===== src/rtl/rom_load_sequencer.sv =====
// ROM download sequencer: steers ioctl bytes into 8 ROM regions, holds core reset.
// Define ROM_CHECKSUM_EN to build the mod-256 checksum accumulator and checker.
module rom_load_sequencer #(
    parameter int          REGION_SHIFT = 14,
    parameter logic [16:0] ROM_SIZE     = 17'h10000,
    parameter int          HOLD_CYCLES  = 4096,
    parameter logic [7:0]  EXP_SUM      = 8'h00
) (
    input  logic                    clk_sys,
    input  logic                    reset,
    input  logic                    ioctl_download,
    input  logic                    ioctl_wr,
    input  logic [24:0]             ioctl_addr,
    input  logic [7:0]              ioctl_dout,
    output logic [REGION_SHIFT-1:0] rom_addr,
    output logic [7:0]              rom_data,
    output logic [7:0]              rom_we,
    output logic                    core_reset,
    output logic                    load_done,
    output logic [16:0]             byte_count,
    output logic                    overrun,
    output logic [7:0]              checksum,
    output logic                    checksum_ok
);

    typedef enum logic [1:0] {
        IDLE,
        LOAD,
        FLUSH,
        HOLD
    } state_t;

    localparam int HW = (HOLD_CYCLES > 1) ? $clog2(HOLD_CYCLES) : 1;
    localparam logic [HW-1:0] HOLD_LAST = HW'(HOLD_CYCLES - 1);
    localparam logic [24:0] ROM_LIMIT = {8'h00, ROM_SIZE};

    state_t        state;
    state_t        state_d;
    logic [HW-1:0] hold_cnt;
    logic [HW-1:0] hold_cnt_d;
    logic          start;
    logic          hold_end;
    logic          active;
    logic          in_range;
    logic          wr_ok;
    logic          wr_bad;
    logic [2:0]    region;
    logic [16:0]   cnt_d;
    logic          ovr_d;
    logic          ld_d;

    assign in_range = (ioctl_addr < ROM_LIMIT);
    assign region   = ioctl_addr[REGION_SHIFT+2:REGION_SHIFT];
    // The cycle that opens a load also carries a write
    assign active   = start || (state == LOAD);
    assign wr_ok    = active && ioctl_wr && in_range;
    assign wr_bad   = active && ioctl_wr && !in_range;

    always_ff @(posedge clk_sys or posedge reset) begin
        if (reset) begin
            state    <= IDLE;
            hold_cnt <= '0;
        end else begin
            state    <= state_d;
            hold_cnt <= hold_cnt_d;
        end
    end

    always_comb begin
        state_d    = state;
        hold_cnt_d = hold_cnt;
        start      = 1'b0;
        hold_end   = 1'b0;
        unique case (state)
            IDLE: begin
                if (ioctl_download) begin
                    state_d = LOAD;
                    start   = 1'b1;
                end
            end
            LOAD: begin
                if (!ioctl_download) begin
                    state_d = FLUSH;
                end
            end
            FLUSH: begin
                state_d    = HOLD;
                hold_cnt_d = '0;
            end
            HOLD: begin
                if (ioctl_download) begin
                    state_d = LOAD;
                    start   = 1'b1;
                end else if (hold_cnt == HOLD_LAST) begin
                    state_d  = IDLE;
                    hold_end = 1'b1;
                end else begin
                    hold_cnt_d = hold_cnt + 1'b1;
                end
            end
            default: state_d = IDLE;
        endcase
    end

    always_comb begin
        cnt_d = start ? 17'h00000 : byte_count;
        if (wr_ok && (cnt_d != 17'h1FFFF)) begin
            cnt_d = cnt_d + 17'h00001;
        end
        ovr_d = (start ? 1'b0 : overrun) | wr_bad;
        ld_d  = load_done;
        if (start) begin
            ld_d = 1'b0;
        end else if (hold_end) begin
            ld_d = (byte_count != 17'h00000);
        end
    end

    always_ff @(posedge clk_sys or posedge reset) begin
        if (reset) begin
            rom_we     <= 8'h00;
            rom_addr   <= '0;
            rom_data   <= 8'h00;
            core_reset <= 1'b1;
            load_done  <= 1'b0;
            byte_count <= 17'h00000;
            overrun    <= 1'b0;
        end else begin
            rom_we <= wr_ok ? (8'h01 << region) : 8'h00;
            if (wr_ok) begin
                rom_addr <= ioctl_addr[REGION_SHIFT-1:0];
                rom_data <= ioctl_dout;
            end
            // Follows the registered state, so it lags transitions by one cycle
            core_reset <= (state != IDLE) || !load_done;
            load_done  <= ld_d;
            byte_count <= cnt_d;
            overrun    <= ovr_d;
        end
    end

`ifdef ROM_CHECKSUM_EN
    logic [7:0] sum_q;
    logic [7:0] sum_d;
    logic       ok_q;

    always_comb begin
        sum_d = start ? 8'h00 : sum_q;
        if (wr_ok) begin
            sum_d = sum_d + ioctl_dout;
        end
    end

    always_ff @(posedge clk_sys or posedge reset) begin
        if (reset) begin
            sum_q <= 8'h00;
            ok_q  <= 1'b0;
        end else begin
            sum_q <= sum_d;
            ok_q  <= ld_d && (sum_d == EXP_SUM);
        end
    end

    assign checksum    = sum_q;
    assign checksum_ok = ok_q;
`else
    logic unused_exp_sum;

    assign unused_exp_sum = ^EXP_SUM;
    assign checksum       = 8'h00;
    assign checksum_ok    = 1'b1;
`endif

endmodule


===== config.mk =====
export PLATFORM = ihp-sg13g2
export DESIGN_NAME = rom_load_sequencer
export DESIGN_NICKNAME = d
export VERILOG_FILES = /design/src/rtl/rom_load_sequencer.sv
export SDC_FILE = /design/constraint.sdc
export NUM_CORES = 1
export LEC_CHECK = 0
export BUFFER_PORTS_ARGS = -buffer_cell sg13g2_buf_2
export CORE_MARGIN = 25
export CORE_UTILIZATION = 40
export DETAILED_ROUTE_END_ITERATION = 16
export PLACE_DENSITY_LB_ADDON = 0.25
export SLEW_MARGIN = 15
export SYNTH_ARGS = -nofsm -noshare
export SYNTH_HDL_FRONTEND = slang
export SYNTH_SLANG_ARGS = --single-unit

===== constraint.sdc =====
create_clock -name clk_sys -period 1.7 [get_ports clk_sys]
set_input_delay 0.17 -clock clk_sys [delete_from_list [all_inputs] [get_ports clk_sys]]
set_output_delay 0.17 -clock clk_sys [all_outputs]
set_load 0.02 [all_outputs]

Word level (Yosys, flattened, before mapping)
Index checks and enable logic that the tools add are counted.
- add/sub/neg operators: 2
- order comparisons: 1
- equal/unequal tests: 10
- shifts and indexed selects: 1
- multiplexer cells: 19
- bitwise logic cells: 1
- reductions and logical operators: 16
- operator list (cell ; count):
    17-bit two-way mux ; 2
    25-bit by 17-bit < comparator with 1-bit output, second input constant ; 1
    12-bit two-way mux ; 2
    12-bit one-hot mux with 2 select lines ; 1
    17-bit by 1-bit adder with 17-bit output, second input constant ; 1
    17-bit != test, second input constant ; 1
    17-bit nonzero test ; 1
    12-bit by 1-bit adder with 12-bit output, second input constant ; 1
    12-bit equality test, second input constant ; 1
    1-bit two-way mux ; 8
    2-bit two-way mux ; 4
    8-bit two-way mux ; 1
    2-bit != test, second input constant ; 4
    2-bit one-hot mux with 4 select lines ; 1
    1-bit by 3-bit left shift with 8-bit output, first input constant ; 1
    3-bit AND reduction ; 2
    2-bit nonzero test ; 3
    2-bit equality test, second input constant ; 2
    1-bit logical AND ; 4
    3-bit != test, second input constant ; 1
    2-bit by 1-bit equality test with 1-bit output, second input constant ; 1
    1-bit zero test ; 2
    2-bit zero test ; 1
    1-bit logical OR ; 2
    other kinds (2) ; 2
- register bits: 64
- input port bits: 37
- output and inout port bits: 59
- logic and storage cells: 59

Longest topological paths before layout
Gate-level depths: netlist of run 1.
- depth after elaboration: 8
- depth in mapped cells: 6
- mapped depth without buffers: 5

Least setup slack after synthesis of run 1
OpenSTA, ideal clock, no wires.
- path kind: reg2reg
- start point: register byte_count[6]
- end point: register byte_count[4]
- library setup time: 0.139 ns
- arrival time: 1.236 ns
- data required time: 1.561 ns
- slack: 0.325 ns
- stages on the path, launching flop included: 7
- buffers on the path: 1
- clock period less this slack: 1.375 ns
- cell sequence: dfrbpq_1 > nand4_1 > or4_1 > buf_1 > nor3_1 > nor2_1 > a221oi_1
- cells in the longest elaborated chain, start to end: 4
- RTL lines (what ; line ; text):
    start, declared ; 20 ; output logic [16:0] byte_count,
    start signal, assigned ; 137 ; byte_count <= cnt_d;
    17-bit two-way mux ; 106 ; cnt_d = start ? 17'h00000 : byte_count;
    17-bit != test ; 107 ; if (wr_ok && (cnt_d != 17'h1FFFF)) begin
    1-bit logical AND ; 107 ;
    17-bit two-way mux ; 107 ;
    net cnt_d[4] ; 48 ; logic [16:0] cnt_d;
The timed path passes the listed nets, and every way through them passes these cells.
A chain may end at the register's enable or synchronous reset.

Final worst setup path of run 1
- start point: register state[0]
- end point: register byte_count[9]
- cells in the longest elaborated chain, start to end: 8
- elaborated cells on any way between the ends: 13
- classes of those cells: add/sub: 1; eq/ne: 3; mux: 3; reduce/logical: 6
- RTL lines (what ; line ; text):
    start, declared ; 37 ; state_t state;
    start signal, assigned ; 64 ; state <= state_d;
    parallel branches: the longest is 7 deep, another holds 17-bit by 1-bit adder with 17-bit output ; - ;
    17-bit two-way mux (*) ; 107 ;
    net cnt_d[9] ; 48 ;
Mark *: on every way through the listed nets, which the timed path passes.

==> results.yml, run 1 <==
status:
  result_of_the_run: "finished, violations left"
  failing_checks: "fanout limit"
grt:
  grt_antenna_before_repair: 0
  grt_pass1_wl_um: 18800
  grt_pass1_vias: 2792
  globalRoute.totalOverflow: 0
  grt_max_degree: 17
  global_route.usage.total: 0.05981
pwr:
  power.density_nw_per_um2: 486.9
  p_comb_frac: 0.063
  post-layout-total-power_mw: 3.335
  net_switching_share_of_the_total_power: 0.1682
  p_leak_nw: 433.9
  power_report.internal_total_mw: 2.774
  netsw_uw: 560.8
  vdd_drop_max_mv: 4.353
  seq_power_share: 0.601
  p_clk_frac: 0.335
die:
  well_tap_count: 0
  floorplan.initialDensity: 0.4140
  number_of_primary_i_o_pins: 96
  die_h_um: 166.8
  core_region_area_um2: 13170
  die_area_um2: 27810
  width_of_the_chip_um: 166.8
  placement_rows: 30
cells_and_area:
  layout.filler_cells: 747
  antennaDiodeCount: 0
  post-route-cell-area_um2: 6849
  non_filler_instance_count_after_layout: 433
  fin_util: 0.5200
  final_common_cell: "sg13g2_buf_2"
  syn2layout_area_growth_pct: 25.58
  nets: 468
  drive_above_1_share: 0.2448
  final_cell_mix: "sg13g2_buf_2 (83), sg13g2_dfrbpq_1 (60), sg13g2_buf_1 (27)"
clock_network:
  tritoncts_num_sinks: 60
  clock_tree.buffer_depth: 2
  cts_inserted_buffers: 17
  cts_root_buf: "sg13g2_buf_4"
  post_cts_resized: 0
  worst_skew_pair.late_latency_ns: 0.33
  cts.clk_slew.worst_paths_ns: 0.03
  cts_tree: "done"
  htree_num_levels: 4
critical_path:
  critical_path_arrival_ns: 1.69
  worst-path-max-fanout: 8
  worst_setup_path_endpoint: "byte_count[9]"
  timing.critical_path.from: "state[0]"
  rr_startpoint: "state[0]"
  worst_ep_required_ns: 1.91
  ff2ff_setup_slack_ns: 0.22
  startpoint_kind_of_the_worst_setup_timing_path: "flip-flop"
  rr_worst_depth: 7
  r2r-end: "byte_count[9]"
  critical_path.endpoint_type: "flip-flop"
  critPathKind: "flip-flop to flip-flop"
timing:
  timing_max_transition_violations_final: 0
  fanout_violations: 1
  fin_crit_ns: 1.477
  clock.fmax_mhz: 677.0
  worst_clock_skew_ns: 0.001936
  fin_crit_sh: 0.8689
  slew_headroom: 0.8695
  timing.final.hold_violations: 0
  worst_pin_slew_ns: 0.3271
  setup_total_negative_slack_ns: 0
  hold_ws_ns: 0.02616
  setup_ws_post_layout_ns: 0.2229
  finalSetupViolations: 0
  rsz0062_at_grt: "false"
route:
  dr_total_vias: 2617
  antenna_violating_nets_post_route: 0
  route.final.wire_length_um: 12030
  post_drt_via_cell_ratio: 6.044
  dr.pass1.iters: 4
  route.detailed.drc: 0
  dr.first_iter.drc_count: 186
  post_drt_wl_per_cell_um: 27.79
synth:
  mappedNetlistArea_um2: 5454
  synth-seq-cells: 60
  synth_area_per_cell_um2: 17.82
  synthCells: 306
  synth-seq-area-share: 0.5389
  ys_types: 32
  ys_dominant_reg_cell: "sg13g2_dfrbpq_1"
  synth.yosys.warnings: 1
min_path:
  worstHoldPathType: "input port to flip-flop"
place:
  gp_congestion: 0.5314
  dp_cell_count: 408
  numPortBuffers: 82
  dpl_cell_area_um2: 6370
  dp_hpwl_um: 9538
  post-place-ws_ns: 0.2185
flow_run:
  cap_viol_max_count: 0
## worst max-delay path, cell delays in order (launching register included)
cell and delay (ns):
sg13g2_dfrbpq_1 0.26, sg13g2_nor2_1 0.07, sg13g2_o21ai_1 0.23, sg13g2_buf_1 0.16
sg13g2_buf_1 0.18, sg13g2_nand4_1 0.20, sg13g2_or3_1 0.18, sg13g2_a21oi_1 0.07
## cell usage after synthesis (all sizes together) (9+ instances only)
cell type	number	area, µm²
a21oi	17	154.2
and2	13	117.9
buf	23	206.8
dfrbpq	60	2939
inv	16	87.09
mux2	23	417.3
nand2	17	127.0
nand3	21	190.5
nand4	17	185.1
nor2	18	130.6
nor3	10	90.72
nor4	10	119.8
o21ai	15	136.1
or3	9	114.3
## cells by family (layout without fill, tap and decap cells)
| family | after synthesis | count (layout) | synth area share |
|---|---|---|---|
| multiplexers | 23 | 23 | 0.07651 |
| AO/OA/AOI/OAI | 40 | 40 | 0.07151 |
| flip-flops | 60 | 60 | 0.5389 |
| other | 2 | 13 | 0.002661 |
| XOR/XNOR | 5 | 5 | 0.01331 |
| AND/OR/NAND/NOR | 137 | 137 | 0.2432 |
| buffers and inverters | 39 | 155 | 0.05389 |
## power by group through the flow
stage / combinational, mW / sequential (mW) / clock (mW)
2_1_floorplan: 0.114 / 2.03 / 0
3_3_place_gp: 0.203 / 2.02 / 0
3_5_place_dp: 0.206 / 2.02 / 0
4_1_cts: 0.210 / 2.01 / 1.14
5_1_grt: 0.237 / 2.01 / 1.20
6_report: 0.212 / 2.01 / 1.12
## layout make-up
cell class | count | area (µm²) | area share
sequential | 60 | 2939 | 0.4291
multi-input combinational | 205 | 2206 | 0.3221
timing repair buffer | 118 | 1109 | 0.1619
clock buffer | 17 | 391.9 | 0.05722
tie | 13 | 94.35 | 0.01377
inverter | 16 | 87.09 | 0.01272
clock inverter | 4 | 21.77 | 0.003179
## layer usage
layer | global-route usage | vias to the layer above | wire length (µm)
Metal5 | 0 | - | 0
Metal4 | 0 | 0 | 163
Metal3 | 0.09534 | 37 | 5558
Metal2 | 0.1497 | 1208 | 6309
Metal1 | - | 1372 | -
## sequential cells by signal, indices dropped and copies added (netlist names)
name,flops
byte_count,17
core_reset,1
hold_cnt,12
load_done,1
overrun,1
rom_addr,14
rom_data,8
rom_we,4
state,2
## worst min-delay path by stage
stage	start	to	slack (ns)	cells past startpoint
floorplan	ioctl_addr[15]	rom_we[0]	0.23	1
global placement	load_done	core_reset	0.29	1
detailed placement	load_done	core_reset	0.29	1
CTS	ioctl_addr[5]	rom_addr[5]	0.008	2
global route	ioctl_addr[3]	rom_addr[3]	0.0006	2
finish	ioctl_dout[5]	rom_data[5]	0.03	2
## timing repair
item / in CTS / in global routing
setup buffers: 0 / 0
hold buffers: 3 / 1
endpoints found under the hold margin: 3 / 1
Note: power is estimated with default switching activity, not from simulation.
==> run 2, diff against run 1 <==
Settings changed: PLACE_DENSITY from default to 0.66, PLACE_DENSITY_LB_ADDON 0.25 to default, SLEW_MARGIN 15 to 0.
==> results.yml, run 2 (same netlist as run 1, synthesis figures left out) <==
place:
  gp_congestion: 0.5435
  dp_hpwl_um: 9317
  dpl_cell_area_um2: 6350
  numPortBuffers: 82
  post-place-ws_ns: 0.2407
clock_network:
  cts_inserted_buffers: 17
  cts_tree: "done"
  worst_skew_pair.late_latency_ns: 0.33
  htree_num_levels: 4
  tritoncts_num_sinks: 60
  clock_tree.buffer_depth: 2
  cts.clk_slew.worst_paths_ns: 0.03
  cts_root_buf: "sg13g2_buf_4"
grt:
  globalRoute.totalOverflow: 0
  grt_pass1_wl_um: 17980
  global_route.usage.total: 0.05755
  grt_pass1_vias: 2721
  grt_antenna_before_repair: 0
  grt_max_degree: 17
timing:
  rsz0062_at_grt: "false"
  setup_ws_post_layout_ns: 0.2836
  fin_crit_ns: 1.416
  slew_headroom: 0.8709
  timing_max_transition_violations_final: 0
  hold_ws_ns: 0.03344
  worst_pin_slew_ns: 0.3236
  clock.fmax_mhz: 706.0
  fanout_violations: 1
  timing.final.hold_violations: 0
  setup_total_negative_slack_ns: 0
  worst_clock_skew_ns: 0.003459
  finalSetupViolations: 0
  fin_crit_sh: 0.8332
route:
  post_drt_via_cell_ratio: 6.070
  route.detailed.drc: 0
  dr.pass1.iters: 4
  dr_total_vias: 2598
  route.final.wire_length_um: 11780
  dr.first_iter.drc_count: 176
  post_drt_wl_per_cell_um: 27.53
  antenna_violating_nets_post_route: 0
critical_path:
  worst_ep_required_ns: 1.91
  rr_startpoint: "state[0]"
  critPathKind: "flip-flop to flip-flop"
  critical_path.top_delay_family: "buffers and inverters"
  worstPathBufferInverterCount: 1
  startpoint_kind_of_the_worst_setup_timing_path: "flip-flop"
  critical_path.max_stage_delay_ns: 0.40
  critical_path_arrival_ns: 1.62
  r2r-end: "rom_we[0]"
  rr_worst_depth: 5
  worst-path-max-fanout: 8
  timing.critical_path.cells: "nor2_1 -> o21ai_1 -> nand2_2 -> nor3_1 -> dlygate4sd3_1"
  timing.critical_path.depth: 5
  critical_path.endpoint_type: "flip-flop"
  cp_slowest_cell: "sg13g2_dlygate4sd3_1"
  ff2ff_setup_slack_ns: 0.28
pwr:
  power.density_nw_per_um2: 485.6
  vdd_drop_max_mv: 8.747
  post-layout-total-power_mw: 3.316
  p_leak_nw: 437.5
die:
  placement_rows: 30
  width_of_the_chip_um: 166.8
  number_of_primary_i_o_pins: 96
  core_region_area_um2: 13170
  die_area_um2: 27810
  well_tap_count: 0
  floorplan.initialDensity: 0.4140
  die_h_um: 166.8
status:
  failing_checks: "fanout limit"
  result_of_the_run: "finished, violations left"
min_path:
  hold_path_depth: 2
  holdCritStartpoint: "ioctl_addr[6]"
  worstHoldPathType: "input port to flip-flop"
  worst_hold_path_endpoint: "rom_addr[6]"
cells_and_area:
  post-route-cell-area_um2: 6829
  antennaDiodeCount: 0
  syn2layout_area_growth_pct: 25.22
  nets: 463
  reg_top3: "byte_count (17), rom_addr (14), hold_cnt (12)"
  final_common_cell: "sg13g2_buf_2"
  largest-register: "byte_count"
  largest_register_ffs: 17
  final_cell_mix: "sg13g2_buf_2 (83), sg13g2_dfrbpq_1 (60), sg13g2_mux2_1 (23)"
  drive_above_1_share: 0.2500
flow_run:
  cap_viol_max_count: 0
## run 2: changes by cell type in the layout (fill, tap and decap cells not counted)
cell,before,now
sg13g2_buf_8,20,21
sg13g2_buf_1,27,21
## run 2: area by class of cell
cell class                      instances  area [µm²]
Clock buffer                           17       391.9
Multi-Input combinational cell        205        2206
Fill cell                             746        6343
Clock inverter                          4       21.77
Inverter                               16       87.09
Timing Repair Buffer                  113        1089
Tie cell                               13       94.35
Sequential cell                        60        2939
## run 2: worst max-delay path by stage
stage / start / to / slack [ns]
after global routing: state[0] / byte_count[11] / 0.13
after detailed placement: ioctl_addr[20] / byte_count[13] / 0.24
after floorplan: reset / byte_count[0] / 0.27
after global placement: ioctl_addr[18] / byte_count[13] / 0.29
final: state[0] / rom_we[0] / 0.28
after CTS: state[0] / rom_we[0] / 0.29
## run 2: worst register-to-register path, stage delays in order, from the launching register on
cell and delay, ns:
sg13g2_dfrbpq_1 0.25, sg13g2_nor2_1 0.07, sg13g2_o21ai_1 0.28, sg13g2_nand2_2 0.19, sg13g2_nor3_1 0.11, sg13g2_dlygate4sd3_1 0.40
## run 2: repair_timing
action                    CTS  global route
hold endpoints to repair    2             1
hold buffers                3             1
gates resized for setup     0             0
setup buffers               0             0
## run 2: layer usage
layer,vias up,track usage,routed length [µm]
Metal5,-,0,0
Metal3,58,0.09238,5330
Metal4,0,0.0009518,295
Metal1,1353,-,-
Metal2,1187,0.1423,6155
## run 2: per-stage QoR
step / cells / util
floorplan: 317 / -
global placement: 403 / 0.4821
detailed placement: 403 / 0.4821
CTS: 427 / 0.5172
global route: 428 / 0.5185
finish: 428 / 0.5185
## run 2: power breakdown
part | switching, mW | internal, mW
registers | 0.0301 | 1.97
logic | 0.128 | 0.0839
clock network | 0.386 | 0.714
==> run 3, diff against run 2 <==
Settings changed: PLACE_DENSITY 0.66 to 0.68.
Clock period 1.7 ns to 1.3 ns, I/O delays scaled along.
==> results.yml, run 3 (same netlist as run 1, synthesis figures left out) <==
cells_and_area:
  final_cell_mix: "sg13g2_buf_2 (91), sg13g2_dfrbpq_1 (60), sg13g2_buf_1 (47)"
  drive_above_1_share: 0.2464
  layout.filler_cells: 723
  final_common_cell: "sg13g2_buf_2"
  reg_top3: "byte_count (17), rom_addr (14), hold_cnt (12)"
  multi_input_gate_area_in_the_final_layout_um2: 2232
  syn2layout_area_growth_pct: 36.63
  antennaDiodeCount: 0
  register_area_um2: 2939
  nets: 518
  fin_util: 0.5657
  largest-register: "byte_count"
  largest_register_ffs: 17
  post-route-cell-area_um2: 7452
route:
  post_drt_via_cell_ratio: 5.727
  dr.first_iter.drc_count: 113
  metal3_length_um: 5765
  drt-metal2-wl_um: 6609
  metal4_routed_wirelength_um: 248
  dr.pass1.iters: 6
  dr_total_vias: 2766
  route.final.wire_length_um: 12620
  antenna_violating_nets_post_route: 0
  post_drt_wl_per_cell_um: 26.13
  route.detailed.drc: 0
status:
  result_of_the_run: "finished, violations left"
  failing_checks: "fanout limit"
timing:
  fin_crit_sh: 0.9266
  worst_clock_skew_ns: 0.003171
  worst_pin_slew_ns: 0.2916
  setup_ws_post_layout_ns: 0.09544
  timing_max_transition_violations_final: 0
  slew_headroom: 0.8837
  clock.fmax_mhz: 830.2
  fin_crit_ns: 1.205
  setup_total_negative_slack_ns: 0
  rsz0062_at_grt: "true"
  finalSetupViolations: 0
  fanout_violations: 1
  timing.final.hold_violations: 0
die:
  floorplan.initialDensity: 0.4140
  die_area_um2: 27810
  well_tap_count: 0
  number_of_primary_i_o_pins: 96
  core_region_area_um2: 13170
  placement_rows: 30
  width_of_the_chip_um: 166.8
  die_h_um: 166.8
min_path:
  worstHoldPathType: "input port to async pin"
critical_path:
  critical_path.endpoint_type: "flip-flop"
  ff2ff_setup_slack_ns: 0.1
  worst-path-max-fanout: 3
  worst_ep_required_ns: 1.51
  rr_startpoint: "byte_count[8]"
  critPathKind: "flip-flop to flip-flop"
  critical_path_arrival_ns: 1.42
  rr_worst_depth: 6
  r2r-end: "byte_count[13]"
  startpoint_kind_of_the_worst_setup_timing_path: "flip-flop"
  worst_setup_path_endpoint: "byte_count[13]"
  timing.critical_path.from: "byte_count[8]"
grt:
  grt_antenna_before_repair: 0
  global_route.usage.total: 0.06281
  globalRoute.totalOverflow: 0
  grt_max_degree: 17
  grt_pass1_vias: 2903
  grt_pass1_wl_um: 19780
pwr:
  vdd_drop_max_mv: 15.76
  power.density_nw_per_um2: 592.3
  post-layout-total-power_mw: 4.414
  p_leak_nw: 407.5
flow_run:
  cap_viol_max_count: 0
place:
  dp_hpwl_um: 9888
  gp_congestion: 0.5490
  post-place-ws_ns: -0.0006193
  numPortBuffers: 82
  dpl_cell_area_um2: 6584
clock_network:
  cts_inserted_buffers: 17
  cts_tree: "done"
  worst_skew_pair.late_latency_ns: 0.33
  clock_tree.buffer_depth: 2
  tritoncts_num_sinks: 60
  htree_num_levels: 4
  cts.clk_slew.worst_paths_ns: 0.03
  cts_root_buf: "sg13g2_buf_4"
## run 3: cell count changes in the layout (fill, tap and decap cells not counted)
cell                  delta
sg13g2_inv_1             -1
sg13g2_buf_2             +8
sg13g2_nor4_1            -1
sg13g2_buf_4             +1
sg13g2_nor4_2            +1
sg13g2_inv_2             +1
sg13g2_buf_8             -1
sg13g2_dlygate4sd3_1    +21
sg13g2_buf_1            +26
sg13g2_nor3_1            -2
sg13g2_nor3_2            +2
## run 3: per-layer routing
metal / vias up / track usage / share of wire
Metal5: - / 0 / 0
Metal2: 1240 / 0.1577 / 0.52
Metal1: 1471 / - / -
Metal3: 55 / 0.09979 / 0.46
Metal4: 0 / 0 / 0.020
## run 3: how the worst min path moves through the flow
stage	end	slack, ns	cells past startpoint
3_5_place_dp	rom_we[0]	0.27	2
2_1_floorplan	rom_we[0]	0.19	1
5_1_grt	hold_cnt[8]	0.05	2
4_1_cts	rom_addr[3]	0.001	2
6_report	state[1]	0.07	2
3_3_place_gp	rom_we[0]	0.27	2
## run 3: final cells by class
type | instances | area share
multi-input cells | 205 | 0.2995
tie cells | 13 | 0.01266
clock buffers | 17 | 0.05259
flip-flops and latches | 60 | 0.3944
inverters | 16 | 0.01193
repair buffers | 168 | 0.2260
clock inverters | 4 | 0.002922
## run 3: where the power goes
part           switching [mW]  internal [mW]
registers              0.0273           2.58
clock network           0.519          0.935
logic                   0.192          0.159
total                   0.738           3.68
## run 3: repair_timing
action                                 4_1_cts  5_1_grt
endpoints found under the hold margin       25        2
setup buffers                                0        3
gates resized for setup                      0        3
hold buffers                                23        2
setup endpoints to repair                    0       16
## run 3: worst max-delay path: stages, from the launching register on
cell and delay [ns]:
sg13g2_dfrbpq_1 0.18, sg13g2_nand4_1 0.18, sg13g2_buf_1 0.12, sg13g2_nor2_1 0.09, sg13g2_nand4_1 0.20, sg13g2_nor4_2 0.14, sg13g2_mux2_1 0.18
## run 3: through the flow
step | hold slack [ns] | instances
after CTS | 0.0009587 | 478
final | 0.06813 | 483
after detailed placement | 0.2682 | 434
after global placement | 0.2667 | 434
after global routing | 0.04707 | 483
after floorplan | 0.1879 | 317
